File: config.mk
export PLATFORM = ihp-sg13g2
export DESIGN_NAME = scv_init_loader_flat
export DESIGN_NICKNAME = d
export VERILOG_FILES = /design/src/rtl/scv_init_loader_if.sv /design/src/rtl/scv_init_loader.sv /design/src/flat_wrapper.sv
export SDC_FILE = /design/constraint.sdc
export NUM_CORES = 1
export LEC_CHECK = 0
export ABC_AREA = 1
export BUFFER_PORTS_ARGS = -buffer_cell sg13g2_buf_2
export CELL_PAD_IN_SITES_DETAIL_PLACEMENT = 1
export CELL_PAD_IN_SITES_GLOBAL_PLACEMENT = 1
export CORE_UTILIZATION = 36
export CTS_CLUSTER_SIZE = 5
export DETAILED_ROUTE_END_ITERATION = 10
export PLACE_DENSITY = 0.8
export SETUP_SLACK_MARGIN = 0.4
export SLEW_MARGIN = 0
export SYNTH_ARGS = -nofsm -noshare
export SYNTH_HDL_FRONTEND = slang
export SYNTH_SLANG_ARGS = --single-unit
File: constraint.sdc
create_clock -name CLK -period 1.5 [get_ports CLK]
set_input_delay 0 -clock CLK [delete_from_list [all_inputs] [get_ports CLK]]
set_output_delay 0 -clock CLK [all_outputs]
set_load 0.01 [all_outputs]
File: src/rtl/scv_init_loader_if.sv
// Download/boot-init bus for scv_init_loader.
// slave: the loader (consumes the 16-bit download stream, drives the byte-wide INIT_* writes).
// master: the host/frontend side.
interface scv_init_loader_if;
  logic        DL_ACTIVE;
  logic [7:0]  DL_INDEX;
  logic [24:0] DL_ADDR;
  logic [15:0] DL_DATA;
  logic        DL_WR;
  logic        DL_WAIT;
  logic        INIT_SEL_BOOT;
  logic        INIT_SEL_CART;
  logic [24:0] INIT_ADDR;
  logic [7:0]  INIT_DATA;
  logic        INIT_VALID;

  modport slave (
    input  DL_ACTIVE, DL_INDEX, DL_ADDR, DL_DATA, DL_WR,
    output DL_WAIT, INIT_SEL_BOOT, INIT_SEL_CART, INIT_ADDR, INIT_DATA, INIT_VALID
  );

  modport master (
    output DL_ACTIVE, DL_INDEX, DL_ADDR, DL_DATA, DL_WR,
    input  DL_WAIT, INIT_SEL_BOOT, INIT_SEL_CART, INIT_ADDR, INIT_DATA, INIT_VALID
  );
endinterface

File: src/rtl/scv_init_loader.sv
// scv_init_loader: splits 16-bit download words into two byte writes for the
// uPD7801 boot ROM / cartridge and holds the CPU in reset during and after a
// download. Optional boot-byte checksum on BOOT_SUM: define SCV_INIT_CHECKSUM_EN.
module scv_init_loader #(
  parameter logic [7:0]  BOOT_INDEX = 8'd0,
  parameter logic [7:0]  CART_INDEX = 8'd1,
  parameter int unsigned RST_HOLD   = 16
) (
  input  logic             CLK,
  input  logic             RESETB,
  scv_init_loader_if.slave dl,
  output logic             CPU_RESETB,
  output logic [7:0]       BOOT_SUM
);

  localparam logic [7:0]  HOLD_INIT  = 8'(RST_HOLD);
  localparam logic [24:0] BOOT_LIMIT = 25'h1000;

  typedef enum logic [1:0] {S_IDLE, S_LO, S_HI} state_t;

  state_t      state_q, state_d;
  logic        sel_boot_q, sel_boot_d;
  logic        sel_cart_q, sel_cart_d;
  logic        valid_q, valid_d;
  logic [24:0] addr_q, addr_d;
  logic [7:0]  data_q, data_d;
  logic [7:0]  hi_q, hi_d;
  logic [7:0]  hold_q, hold_d;
  logic        cpu_rstb_q, cpu_rstb_d;

  logic [24:0] even_addr;
  logic [24:0] next_addr;
  logic        new_boot;
  logic        new_cart;

  // Boot bytes beyond the 4 KiB ROM and unknown targets are not strobed.
  function automatic logic byte_ok(input logic boot, input logic cart, input logic [24:0] a);
    return cart | (boot & (a < BOOT_LIMIT));
  endfunction

  assign even_addr = dl.DL_ADDR & ~25'd1;
  assign next_addr = addr_q + 25'd1;
  assign new_boot  = (dl.DL_INDEX == BOOT_INDEX);
  assign new_cart  = (dl.DL_INDEX == CART_INDEX);

  // Word FSM: accept in IDLE, emit low byte on the accept edge, high byte from LO.
  always_comb begin
    state_d    = state_q;
    sel_boot_d = sel_boot_q;
    sel_cart_d = sel_cart_q;
    addr_d     = addr_q;
    data_d     = data_q;
    hi_d       = hi_q;
    valid_d    = 1'b0;
    case (state_q)
      S_IDLE: begin
        if (dl.DL_WR) begin
          sel_boot_d = new_boot;
          sel_cart_d = new_cart;
          addr_d     = even_addr;
          data_d     = dl.DL_DATA[7:0];
          hi_d       = dl.DL_DATA[15:8];
          valid_d    = byte_ok(new_boot, new_cart, even_addr);
          state_d    = S_LO;
        end
      end
      S_LO: begin
        addr_d  = next_addr;
        data_d  = hi_q;
        valid_d = byte_ok(sel_boot_q, sel_cart_q, next_addr);
        state_d = S_HI;
      end
      S_HI:    state_d = S_IDLE;
      default: state_d = S_IDLE;
    endcase
  end

  // CPU reset hold: reload while downloading or mid-word, otherwise count down.
  always_comb begin
    if (dl.DL_ACTIVE || (state_q != S_IDLE)) begin
      hold_d = HOLD_INIT;
    end else if (hold_q != '0) begin
      hold_d = hold_q - 8'd1;
    end else begin
      hold_d = hold_q;
    end
    cpu_rstb_d = (hold_d == '0) & ~dl.DL_ACTIVE;
  end

  // State and output registers; reset aborts any word in flight.
  always_ff @(posedge CLK or negedge RESETB) begin
    if (!RESETB) begin
      state_q    <= S_IDLE;
      sel_boot_q <= 1'b0;
      sel_cart_q <= 1'b0;
      valid_q    <= 1'b0;
      addr_q     <= '0;
      data_q     <= '0;
      hi_q       <= '0;
      hold_q     <= HOLD_INIT;
      cpu_rstb_q <= 1'b0;
    end else begin
      state_q    <= state_d;
      sel_boot_q <= sel_boot_d;
      sel_cart_q <= sel_cart_d;
      valid_q    <= valid_d;
      addr_q     <= addr_d;
      data_q     <= data_d;
      hi_q       <= hi_d;
      hold_q     <= hold_d;
      cpu_rstb_q <= cpu_rstb_d;
    end
  end

  assign dl.DL_WAIT       = (state_q != S_IDLE);
  assign dl.INIT_SEL_BOOT = sel_boot_q;
  assign dl.INIT_SEL_CART = sel_cart_q;
  assign dl.INIT_ADDR     = addr_q;
  assign dl.INIT_DATA     = data_q;
  assign dl.INIT_VALID    = valid_q;
  assign CPU_RESETB       = cpu_rstb_q;

`ifdef SCV_INIT_CHECKSUM_EN
  logic [7:0] sum_q, sum_d;
  logic       act_q;

  // Running boot-byte sum; a new download (DL_ACTIVE rising) restarts it.
  always_comb begin
    sum_d = sum_q;
    if (dl.DL_ACTIVE && !act_q) begin
      sum_d = '0;
    end else if (valid_q && sel_boot_q) begin
      sum_d = sum_q + data_q;
    end
  end

  // Checksum registers.
  always_ff @(posedge CLK or negedge RESETB) begin
    if (!RESETB) begin
      sum_q <= '0;
      act_q <= 1'b0;
    end else begin
      sum_q <= sum_d;
      act_q <= dl.DL_ACTIVE;
    end
  end

  assign BOOT_SUM = sum_q;
`else
  assign BOOT_SUM = '0;
`endif

endmodule

File: src/flat_wrapper.sv
// flat-port wrapper written by rule: the top's interface ports become plain ports
module scv_init_loader_flat 
#(
  parameter logic [7:0]  BOOT_INDEX = 8'd0,
  parameter logic [7:0]  CART_INDEX = 8'd1,
  parameter int unsigned RST_HOLD   = 16
)
  (CLK, RESETB, CPU_RESETB, BOOT_SUM, dl_DL_ACTIVE, dl_DL_INDEX, dl_DL_ADDR, dl_DL_DATA, dl_DL_WR, dl_DL_WAIT, dl_INIT_SEL_BOOT, dl_INIT_SEL_CART, dl_INIT_ADDR, dl_INIT_DATA, dl_INIT_VALID);
  scv_init_loader_if dl_i ();
  input  logic CLK;
  input  logic RESETB;
  output logic CPU_RESETB;
  output logic [7:0] BOOT_SUM;
  input wire logic [$bits(dl_i.DL_ACTIVE)-1:0] dl_DL_ACTIVE;
  input wire logic [$bits(dl_i.DL_INDEX)-1:0] dl_DL_INDEX;
  input wire logic [$bits(dl_i.DL_ADDR)-1:0] dl_DL_ADDR;
  input wire logic [$bits(dl_i.DL_DATA)-1:0] dl_DL_DATA;
  input wire logic [$bits(dl_i.DL_WR)-1:0] dl_DL_WR;
  output wire logic [$bits(dl_i.DL_WAIT)-1:0] dl_DL_WAIT;
  output wire logic [$bits(dl_i.INIT_SEL_BOOT)-1:0] dl_INIT_SEL_BOOT;
  output wire logic [$bits(dl_i.INIT_SEL_CART)-1:0] dl_INIT_SEL_CART;
  output wire logic [$bits(dl_i.INIT_ADDR)-1:0] dl_INIT_ADDR;
  output wire logic [$bits(dl_i.INIT_DATA)-1:0] dl_INIT_DATA;
  output wire logic [$bits(dl_i.INIT_VALID)-1:0] dl_INIT_VALID;
  assign dl_i.DL_ACTIVE = dl_DL_ACTIVE;
  assign dl_i.DL_INDEX = dl_DL_INDEX;
  assign dl_i.DL_ADDR = dl_DL_ADDR;
  assign dl_i.DL_DATA = dl_DL_DATA;
  assign dl_i.DL_WR = dl_DL_WR;
  assign dl_DL_WAIT = dl_i.DL_WAIT;
  assign dl_INIT_SEL_BOOT = dl_i.INIT_SEL_BOOT;
  assign dl_INIT_SEL_CART = dl_i.INIT_SEL_CART;
  assign dl_INIT_ADDR = dl_i.INIT_ADDR;
  assign dl_INIT_DATA = dl_i.INIT_DATA;
  assign dl_INIT_VALID = dl_i.INIT_VALID;
  scv_init_loader #(.BOOT_INDEX(BOOT_INDEX), .CART_INDEX(CART_INDEX), .RST_HOLD(RST_HOLD)) u_core (.CLK(CLK), .RESETB(RESETB), .dl(dl_i), .CPU_RESETB(CPU_RESETB), .BOOT_SUM(BOOT_SUM));
endmodule
==> impl_metrics.py, run 1 <==
metrics = {
    "status": {
        "status": "complete, but fails checks",
        "violations": "negative setup slack",
    },
    "critical_path": {
        "end_kind": "flop",
        "path_max_fanout": 3,
        "cp_data_arrival_time_ns": 1.87,
        "path_class": "reg -> reg",
        "cp.required_ns": 1.60,
        "startpoint_type": "flop",
    },
    "global_route": {
        "antenna_found_initial": 0,
        "grt_usage_pct": 9.73,
        "busiest_layer": "Metal2",
        "metal4_usage_pct": 0.239,
        "grt_pass1_wl_um": 27000,
        "first_global_vias": 3729,
        "grt_overflow": 0,
        "grtUsagemetal3_pct": 12.8,
        "grt_max_degree": 9,
        "metal2_usage_pct": 27.6,
    },
    "routing": {
        "wl_um": 19200,
        "dr_total_vias": 3792,
        "drtIter0Drc": 267,
        "drc": 0,
        "antenna_left": 0,
        "first_pass_iters": 4,
        "wl_per_cell_um": 31.1,
        "via_per_inst": 6.15,
    },
    "floorplanning": {
        "core_um2": 14800,
        "die_w_um": 158,
        "dieArea_um2": 24900,
        "ios": 99,
        "die_y_um": 158,
        "nWellTaps": 0,
        "initial_core_util_pct": 36.7,
        "rows": 32,
    },
    "timing": {
        "hold_viol_final": 0,
        "relSlewSlack_pct": 89.3,
        "setup_viol": 9,
        "worst-slew-pin-transition_ns": 0.268,
        "period_share_pct": 118,
        "setup_ws_ns": -0.270,
        "clock.fmax_mhz": 565,
        "rsz0062_at_grt": "yes",
        "fin_crit_ns": 1.77,
        "final_max_slew_viol_count": 0,
        "finalClockSkew_ns": 0.0196,
        "drv_fanout": 0,
    },
    "logic_synthesis": {
        "synth_cell_types": 25,
        "synth_area_per_cell_um2": 14.4,
        "synth_comb_area_leader": "simple AND/OR/NAND/NOR gates",
        "synth_cells": 376,
        "synth_compound_area_share_pct": 17.8,
        "synth.area.mux_share_pct": 1.34,
        "synth_top_area_share_pct": 49.6,
        "synth-xor-area-share_pct": 1.87,
        "synth-seq-cells": 55,
        "synth-simple-area-share_pct": 21.7,
        "yosys.area.top_type": "dfrbpq_1",
        "synth_area_leaders": "dfrbpq_1, o21ai_1, nand2_1",
        "ys.warnings.count": 1,
        "ys_seq_area_share_pct": 49.6,
        "synthesis.area_um2": 5430,
    },
    "cells_and_area": {
        "fin_util_pct": 55.4,
        "fillers": 1054,
        "drive_above_1_share_pct": 34.8,
        "synthToLayoutAreaGrowth_pct": 51.0,
        "final_cell_area_um2": 8200,
        "fin_nets": 666,
        "n_antenna_cell": 0,
    },
    "cts": {
        "cts_root_buffer": "buf_4",
        "clkTransAtPathRegs_ns": 0.07,
        "clockBufferDepth": 2,
        "numCtsBuffers": 9,
        "clkLatencyLatePin_ns": 0.25,
        "clock_sinks": 55,
        "cts_tree": "done",
        "cts.htree.levels": 3,
    },
    "placement": {
        "dp_hpwl_um": 11400,
        "numPortBuffers": 89,
        "postPlaceCellArea_um2": 6520,
        "gp_congestion": 0.541,
    },
    "power_and_ir_drop": {
        "p_per_area_nw_per_um2": 578,
        "leakage_nw": 400,
        "peakVddDrop_uv": 7230,
    },
    "worst_hold_path": {
        "hold_class": "in -> reg",
    },
    "job": {
        "drv_cap": 0,
    },
}
cell type report:
class / count / area (µm²) / area share, %
clock inverters: 1 / 5.44 / 0.0664
tie cells: 8 / 58.1 / 0.708
flip-flops and latches: 55 / 2710 / 33.0
inverters: 48 / 290 / 3.54
multi-input cells: 252 / 2550 / 31.0
clock buffers: 14 / 167 / 2.03
repair buffers: 239 / 2430 / 29.6
critical path: stages, from the launching register on:
cell,delay (ns)
dfrbpq_2,0.23
inv_1,0.07
nor3_2,0.10
buf_1,0.09
buf_1,0.07
buf_1,0.06
buf_1,0.07
buf_1,0.08
buf_1,0.07
buf_2,0.08
buf_8,0.07
buf_8,0.06
buf_8,0.06
buf_8,0.06
buf_8,0.06
buf_8,0.06
buf_8,0.06
o21ai_1,0.10
a22oi_1,0.15
path summary, 6_finish.rpt:
check | startpoint | end | slack, ns | depth (start not counted)
worst max-delay path | u_core.dl.INIT_ADDR[4]$_DFFE_PN0P_ | u_core.dl.INIT_ADDR[5]$_DFFE_PN0P_ | -0.27 | 18
worst min-delay path | dl_DL_DATA[3] | u_core.dl.INIT_DATA[3]$_DFFE_PN0P_ | 0.02 | 4
worst max register to register | u_core.dl.INIT_ADDR[4]$_DFFE_PN0P_ | u_core.dl.INIT_ADDR[5]$_DFFE_PN0P_ | -0.27 | 18
worst min register to register | u_core.hi_q[2]$_DFFE_PN0P_ | u_core.hi_q[2]$_DFFE_PN0P_ | 0.31 | 2
max in group asynchronous | RESETB | u_core.hi_q[4]$_DFFE_PN0P_ | 0.61 | 4
min in group asynchronous | RESETB | u_core.hi_q[1]$_DFFE_PN0P_ | 0.34 | 2
stage by stage:
stage / setup WS, ns / hold WS [ns] / cells / power [mW] / TNS [ns]
global placement: 0.0381 / 0.151 / 498 / 3.65 / 0
global route: -0.388 / 0.00485 / 617 / 4.97 / -2.55
floorplan: 0.0442 / 0.0813 / 383 / 3.17 / 0
detailed placement: -0.0655 / 0.159 / 498 / 3.71 / -0.109
finish: -0.270 / 0.0188 / 617 / 4.74 / -1.47
CTS: 0.0151 / 0.000550 / 602 / 4.49 / 0
report_power, final:
group / internal, mW / total [mW] / switching, mW
registers: 2.42 / 2.59 / 0.170
logic: 0.659 / 1.53 / 0.874
clock network: 0.262 / 0.614 / 0.353
total: 3.34 / 4.74 / 1.40
synthesized netlist by cell type (all sizes together):
master  number
or4          1
nor2        34
nand2       61
a21oi       30
nor2b        1
xnor2        7
inv         48
nor3        17
a22oi        6
tielo        1
nand3        9
buf         20
o21ai       51
mux2         4
and2         3
dfrbpq      55
nand2b       5
nand4        6
a21o        13
nor4         4
state kept, by name (all words and copies together) (netlist names):
signal,count
u_core.dl.INIT_DATA,8
u_core.hi_q,8
u_core.dl.INIT_ADDR,25
u_core.dl.INIT_SEL_CART,1
u_core.dl.INIT_SEL_BOOT,1
u_core.hold_q,8
u_core.CPU_RESETB,1
u_core.state_q,2
u_core.dl.INIT_VALID,1
cell usage in the layout (no fill, tap or decap), drive strengths merged:
cell type / n
xnor2: 7
o21ai: 51
inv: 49
nor2: 34
nand3: 9
a21oi: 30
a22oi: 6
nand4: 6
or4: 1
mux2: 4
dlygate4sd3: 28
dfrbpq: 55
and2: 3
buf: 225
nand2: 61
nand2b: 5
nor4: 4
tielo: 8
a21o: 13
nor3: 17
nor2b: 1
cell families after synthesis:
family / after synthesis
AO/OA/AOI/OAI: 100
XOR/XNOR: 7
AND/OR/NAND/NOR: 141
flip-flops: 55
multiplexers: 4
buffers and inverters: 68
other: 1
per-layer routing:
metal   routed length (µm)  vias up  part of all wire [%]
Metal2               10900     1835                    57
Metal4                1230        0                   6.4
Metal3                7040      199                    37
Metal1                   -     1758                     -
Metal5                   0        -                     0
what timing repair did:
item | 4_1_cts | 5_1_grt
hold endpoints to repair | 29 | 1
cloned | 0 | 0
hold buffers | 27 | 1
setup endpoints to repair | 50 | 47
pin swaps | 29 | 29
setup buffers | 62 | 14
gates resized for setup | 38 | 67
No activity file was read; power rests on OpenSTA's default activity.
==> inputs of run 2 (changes only) <==
--- a/config.mk
+++ b/config.mk
@@ -12,6 +12,7 @@
 export CORE_UTILIZATION = 36
 export CTS_CLUSTER_SIZE = 5
 export DETAILED_ROUTE_END_ITERATION = 10
+export MAX_ROUTING_LAYER = Metal4
 export PLACE_DENSITY = 0.8
 export SETUP_SLACK_MARGIN = 0.4
 export SLEW_MARGIN = 0
==> run 2 against run 1 <==
The run still ends with negative setup slack unresolved; wire length is 0.21% higher; sequential power hardly changed; sequential share of layout area is 0.059 points higher; worst setup slack worse by 0.025 ns; die area stayed put; maximum frequency is 1.4% lower; non-clock buffer count is 1 lower; largest cell class unchanged; largest power group unchanged; highest routed layer unchanged.
==> impl_metrics.py, run 2 (synthesized netlist as in run 1, its figures left out) <==
metrics = {
    "timing": {
        "worst-slew-pin-transition_ns": 0.261,
        "period_share_pct": 120,
        "hold_viol_final": 0,
        "fin_crit_ns": 1.79,
        "setup_tns_ns": -1.24,
        "drv_fanout": 0,
        "clock.fmax_mhz": 557,
        "relSlewSlack_pct": 89.6,
        "rsz0062_at_grt": "yes",
        "final_max_slew_viol_count": 0,
        "finalClockSkew_ns": 0.0169,
        "setup_viol": 11,
        "setup_ws_ns": -0.294,
    },
    "placement": {
        "dp_slack_ns": -0.0655,
        "gp_congestion": 0.675,
        "postPlaceCellArea_um2": 6520,
        "dp_hpwl_um": 11400,
        "numPortBuffers": 89,
        "dp_cells": 498,
    },
    "cells_and_area": {
        "largest_register_ffs": 25,
        "final_cell_area_um2": 8190,
        "n_antenna_cell": 0,
        "fin_cells": 616,
        "drive_above_1_share_pct": 35.1,
        "final_cell_mix": "buf_2, buf_1, o21ai_1, dfrbpq_1, nand2_1",
        "mostFrequentLayoutCell": "buf_2",
        "fillers": 1048,
        "fin_nets": 665,
        "fin_util_pct": 55.3,
        "synthToLayoutAreaGrowth_pct": 50.7,
    },
    "cts": {
        "cts.htree.levels": 3,
        "clock_sinks": 55,
        "cts_root_buffer": "buf_4",
        "clkLatencyLatePin_ns": 0.25,
        "clockBufferDepth": 2,
        "clkTransAtPathRegs_ns": 0.05,
        "numCtsBuffers": 9,
        "cts_tree": "done",
    },
    "critical_path": {
        "crit_path_cell_trace": "nand2_2 > nor3_2 > buf_1 > buf_1 > buf_1 > buf_1 > buf_1 > buf_1 > buf_2 > buf_8 > buf_8 > buf_8 > buf_8 > buf_8 > buf_8 > buf_8 > o21ai_1 > a22oi_1",
        "r2r_slack_ns": -0.29,
        "path_class": "reg -> reg",
        "cp_data_arrival_time_ns": 1.89,
        "critPathBufInv": 14,
        "startpoint_type": "flop",
        "path_max_fanout": 3,
        "crit_slowest_cell": "dfrbpq_2",
        "cp.required_ns": 1.59,
        "crit_family": "buffers and inverters",
        "r2r_start": "u_core.dl.INIT_ADDR[0]$_DFFE_PN0P_",
        "ff2ff_path_depth": 18,
        "end_kind": "flop",
        "path_common_cell": "buf_8",
        "slowest_delay_ns": 0.21,
        "rr_endpoint": "u_core.dl.INIT_ADDR[5]$_DFFE_PN0P_",
    },
    "floorplanning": {
        "rows": 32,
        "die_w_um": 158,
        "ios": 99,
        "dieArea_um2": 24900,
        "nWellTaps": 0,
        "core_um2": 14800,
        "die_y_um": 158,
        "initial_core_util_pct": 36.7,
    },
    "power_and_ir_drop": {
        "leakage_nw": 402,
        "peakVddDrop_uv": 6560,
        "p_per_area_nw_per_um2": 578,
    },
    "worst_hold_path": {
        "holdPathStages": 3,
        "hp-start": "dl_DL_WR",
        "hold_class": "in -> reg",
        "min_to": "u_core.state_q[0]$_DFFE_PN0P_",
    },
    "routing": {
        "via_per_inst": 6.22,
        "first_pass_iters": 5,
        "antenna_left": 0,
        "wl_per_cell_um": 31.2,
        "dr_total_vias": 3832,
        "wl_um": 19200,
        "drc": 0,
        "drtIter0Drc": 277,
    },
    "status": {
        "violations": "negative setup slack",
        "status": "complete, but fails checks",
    },
    "global_route": {
        "first_global_vias": 3750,
        "grt_max_degree": 9,
        "grt_pass1_wl_um": 27100,
        "grt_overflow": 0,
        "antenna_found_initial": 0,
        "grt_usage_pct": 13.5,
    },
    "job": {
        "drv_cap": 0,
    },
}
[run 2: report_power, final]
group          total, mW  switching (mW)  internal, mW
sequential          2.60           0.174          2.42
clock              0.606           0.344         0.261
combinational       1.52           0.869         0.655
[run 2: cell type report]
class / instances / area, µm² / share of cell area (%)
Clock buffer: 14 / 167 / 2.04
Sequential cell: 55 / 2710 / 33.1
Clock inverter: 1 / 5.44 / 0.0665
Timing Repair Buffer: 238 / 2410 / 29.4
Multi-Input combinational cell: 252 / 2550 / 31.1
Tie cell: 8 / 58.1 / 0.709
Inverter: 48 / 290 / 3.55
[run 2: worst max-delay path by stage]
stage / start / end / slack, ns / cells past startpoint
2_1_floorplan: u_core.dl.INIT_ADDR[3]$_DFFE_PN0P_ / u_core.dl.INIT_VALID$_DFF_PN0_ / 0.04 / 12
3_3_place_gp: u_core.dl.INIT_ADDR[0]$_DFFE_PN0P_ / u_core.dl.INIT_VALID$_DFF_PN0_ / 0.04 / 13
3_5_place_dp: u_core.dl.INIT_ADDR[0]$_DFFE_PN0P_ / u_core.dl.INIT_VALID$_DFF_PN0_ / -0.07 / 13
4_1_cts: u_core.dl.INIT_ADDR[3]$_DFFE_PN0P_ / u_core.dl.INIT_VALID$_DFF_PN0_ / 0.02 / 13
5_1_grt: u_core.dl.INIT_ADDR[0]$_DFFE_PN0P_ / u_core.dl.INIT_ADDR[5]$_DFFE_PN0P_ / -0.40 / 18
6_report: u_core.dl.INIT_ADDR[0]$_DFFE_PN0P_ / u_core.dl.INIT_ADDR[5]$_DFFE_PN0P_ / -0.29 / 18
[run 2: timing repair]
item                                   4_1_cts  5_1_grt
hold buffers                                27        1
endpoints found under the hold margin       29        1
resized for setup                           38       67
pin swaps                                   29       28
setup endpoints to repair                   50       47
setup buffers                               62       13
[run 2: metrics by stage]
stage | hold WS [ns] | power [mW]
final | 0.0221 | 4.73
after CTS | 0.000550 | 4.49
after global routing | -0.00855 | 4.96
after global placement | 0.151 | 3.65
after detailed placement | 0.159 | 3.71
after floorplan | 0.0813 | 3.17
[run 2: worst register-to-register path, stage by stage (launching register included)]
cell      delay (ns)
dfrbpq_2        0.21
nand2_2         0.08
nor3_2          0.12
buf_1           0.09
buf_1           0.07
buf_1           0.06
buf_1           0.07
buf_1           0.08
buf_1           0.08
buf_2           0.08
buf_8           0.07
buf_8           0.06
buf_8           0.06
buf_8           0.06
buf_8           0.06
buf_8           0.06
buf_8           0.06
o21ai_1         0.11
a22oi_1         0.15
[run 2: per-layer routing]
layer / wire (µm) / vias to the layer above / part of all wire (%) / global-route usage, %
Metal1: - / 1756 / - / -
Metal2: 10600 / 1879 / 55 / 27.4
Metal3: 7200 / 197 / 37 / 12.9
Metal4: 1370 / 0 / 7.1 / 0.257
Metal5: 0 / - / 0 / -
==> inputs of run 3 (changes only) <==
--- a/config.mk
+++ b/config.mk
@@ -9,11 +9,11 @@
 export BUFFER_PORTS_ARGS = -buffer_cell sg13g2_buf_2
 export CELL_PAD_IN_SITES_DETAIL_PLACEMENT = 1
 export CELL_PAD_IN_SITES_GLOBAL_PLACEMENT = 1
-export CORE_UTILIZATION = 36
+export CORE_UTILIZATION = 40
 export CTS_CLUSTER_SIZE = 5
 export DETAILED_ROUTE_END_ITERATION = 10
 export MAX_ROUTING_LAYER = Metal4
-export PLACE_DENSITY = 0.8
+export PLACE_DENSITY = 0.84
 export SETUP_SLACK_MARGIN = 0.4
 export SLEW_MARGIN = 0
 export SYNTH_ARGS = -nofsm -noshare
==> constraint.sdc (replaced) <==
create_clock -name CLK -period 2 [get_ports CLK]
set_input_delay 0 -clock CLK [delete_from_list [all_inputs] [get_ports CLK]]
set_output_delay 0 -clock CLK [all_outputs]
set_load 0.01 [all_outputs]
==> run 3 against run 2 <==
The run now ends clean; worst hold slack improved by 0.012 ns; register-to-register slack improved by 0.63 ns; maximum frequency rose by 8.1%; wire length fell by 21%; clock skew fell by 0.0035 ns; critical endpoint is now u_core.dl.INIT_VALID$_DFF_PN0_; largest cell class unchanged.
==> impl_metrics.py, run 3 (synthesized netlist as in run 1, its figures left out) <==
metrics = {
    "status": {
        "status": "complete, no violations",
    },
    "cells_and_area": {
        "final_cell_mix": "buf_2, buf_1, o21ai_1, nand2_1, dfrbpq_1",
        "synthToLayoutAreaGrowth_pct": 34.6,
        "n_antenna_cell": 0,
        "largest_register_ffs": 25,
        "fin_util_pct": 55.5,
        "mostFrequentLayoutCell": "buf_2",
        "drive_above_1_share_pct": 26.7,
        "fin_nets": 604,
        "fillers": 951,
    },
    "timing": {
        "relSlewSlack_pct": 87.4,
        "finalClockSkew_ns": 0.0133,
        "clock.fmax_mhz": 603,
        "final_max_slew_viol_count": 0,
        "period_share_pct": 83.0,
        "hold_viol_final": 0,
        "setup_tns_ns": 0,
        "drv_fanout": 0,
        "setup_viol": 0,
        "fin_crit_ns": 1.66,
        "worst-slew-pin-transition_ns": 0.315,
        "setup_ws_ns": 0.340,
        "rsz0062_at_grt": "yes",
        "hold-worst-slack_ns": 0.0337,
    },
    "routing": {
        "drc": 0,
        "drt-metal2-wl_um": 8430,
        "via_per_inst": 5.94,
        "metal4WireLength_um": 904,
        "first_pass_iters": 4,
        "wl_um": 15100,
        "wl_per_cell_um": 27.5,
        "antenna_left": 0,
        "metal3WireLength_um": 5820,
        "drtIter0Drc": 236,
        "dr_total_vias": 3268,
    },
    "cts": {
        "cts_tree": "done",
        "cts.htree.levels": 3,
        "clock_sinks": 55,
        "cts_root_buffer": "buf_4",
        "clkTransAtPathRegs_ns": 0.06,
        "clockBufferDepth": 2,
        "clkLatencyLatePin_ns": 0.24,
        "numCtsBuffers": 9,
    },
    "critical_path": {
        "path_max_fanout": 5,
        "cp.required_ns": 2.13,
        "startpoint_type": "flop",
        "cp_data_arrival_time_ns": 1.79,
        "end_kind": "flop",
        "path_class": "reg -> reg",
    },
    "power_and_ir_drop": {
        "p_per_area_nw_per_um2": 445,
        "p_total_mw": 3.26,
        "leakage_nw": 347,
        "peakVddDrop_uv": 5080,
    },
    "worst_hold_path": {
        "hold_class": "in -> reg",
    },
    "global_route": {
        "grt_max_degree": 9,
        "grt_overflow": 0,
        "first_global_vias": 3128,
        "grt_pass1_wl_um": 21700,
        "metal2_usage_pct": 22.9,
        "busiest_layer": "Metal2",
        "grtUsagemetal3_pct": 11.4,
        "antenna_found_initial": 0,
        "metal4_usage_pct": 0.118,
        "grt_usage_pct": 11.5,
    },
    "floorplanning": {
        "initial_core_util_pct": 41.2,
        "rows": 30,
        "nWellTaps": 0,
        "core_um2": 13200,
        "die_w_um": 152,
        "ios": 99,
        "dieArea_um2": 23000,
        "die_y_um": 152,
    },
    "placement": {
        "gp_congestion": 0.644,
        "dp_hpwl_um": 10700,
        "numPortBuffers": 89,
        "dp_slack_ns": 0.197,
    },
    "job": {
        "drv_cap": 0,
    },
}
[run 3: cell types whose count changed in the layout (fill, tap and decap cells not counted), moves of 3 or more]
cell / delta
buf_1: -29
buf_2: -25
buf_8: -11
a21oi_1: +10
a21oi_2: -10
nand2_1: +8
nand2_2: -8
nor3_1: +6
nor3_2: -6
inv_1: +4
inv_4: -4
nor2_1: +3
nor2_2: -3
[run 3: routing by layer]
layer | share of wire, % | up-vias
Metal2 | 56 | 1540
Metal1 | - | 1624
Metal5 | 0 | -
Metal4 | 6.0 | 0
Metal3 | 38 | 104
[run 3: metrics by stage]
stage	instance area, µm²	instances
2_1_floorplan	5480	383
3_3_place_gp	6340	479
3_5_place_dp	6340	479
4_1_cts	6980	521
5_1_grt	7310	550
6_report	7310	550
[run 3: repair_timing]
item | CTS | global route
pin swaps | 5 | 20
hold buffers | 26 | 2
setup buffers | 6 | 27
endpoints found under the hold margin | 28 | 2
gates resized for setup | 1 | 33
endpoints found under the setup margin | 10 | 13
[run 3: power breakdown]
part | internal (mW) | switching, mW | total (mW)
combinational | 0.376 | 0.514 | 0.891
clock | 0.168 | 0.246 | 0.415
sequential | 1.82 | 0.130 | 1.95
[run 3: worst max-delay path, stage by stage (launching register included)]
cell and delay, ns:
dfrbpq_2 0.22, nand2_2 0.07, nor3_2 0.13, nand4_1 0.23, nor3_2 0.13, buf_8 0.11, nand3_1 0.12, nand2_2 0.08
nand2_1 0.08, nor2b_1 0.09, nand3_1 0.11, nor2_2 0.09, nand2_2 0.06, nand2_1 0.03
[run 3: final cells by class]
class / count / area, µm² / share of cell area, %
Clock inverter: 1 / 5.44 / 0.0744
Timing Repair Buffer: 177 / 1740 / 23.7
Multi-Input combinational cell: 252 / 2400 / 32.9
Clock buffer: 9 / 131 / 1.79
Sequential cell: 55 / 2710 / 37.1
Tie cell: 8 / 58.1 / 0.794
Inverter: 48 / 269 / 3.67
[run 3: worst paths after layout]
path,startpoint,end,slack (ns),cells past startpoint
setup / recovery,u_core.dl.INIT_ADDR[3]$_DFFE_PN0P_,u_core.dl.INIT_VALID$_DFF_PN0_,0.34,13
hold / removal,dl_DL_ADDR[10],u_core.dl.INIT_ADDR[10]$_DFFE_PN0P_,0.03,4
setup reg to reg,u_core.dl.INIT_ADDR[3]$_DFFE_PN0P_,u_core.dl.INIT_VALID$_DFF_PN0_,0.34,13
hold reg to reg,u_core.hold_q[0]$_DFF_PN0_,u_core.hold_q[0]$_DFF_PN0_,0.29,1
max in group asynchronous,RESETB,u_core.dl.INIT_ADDR[16]$_DFFE_PN0P_,1.05,4
min in group asynchronous,RESETB,u_core.hi_q[5]$_DFFE_PN0P_,0.35,2
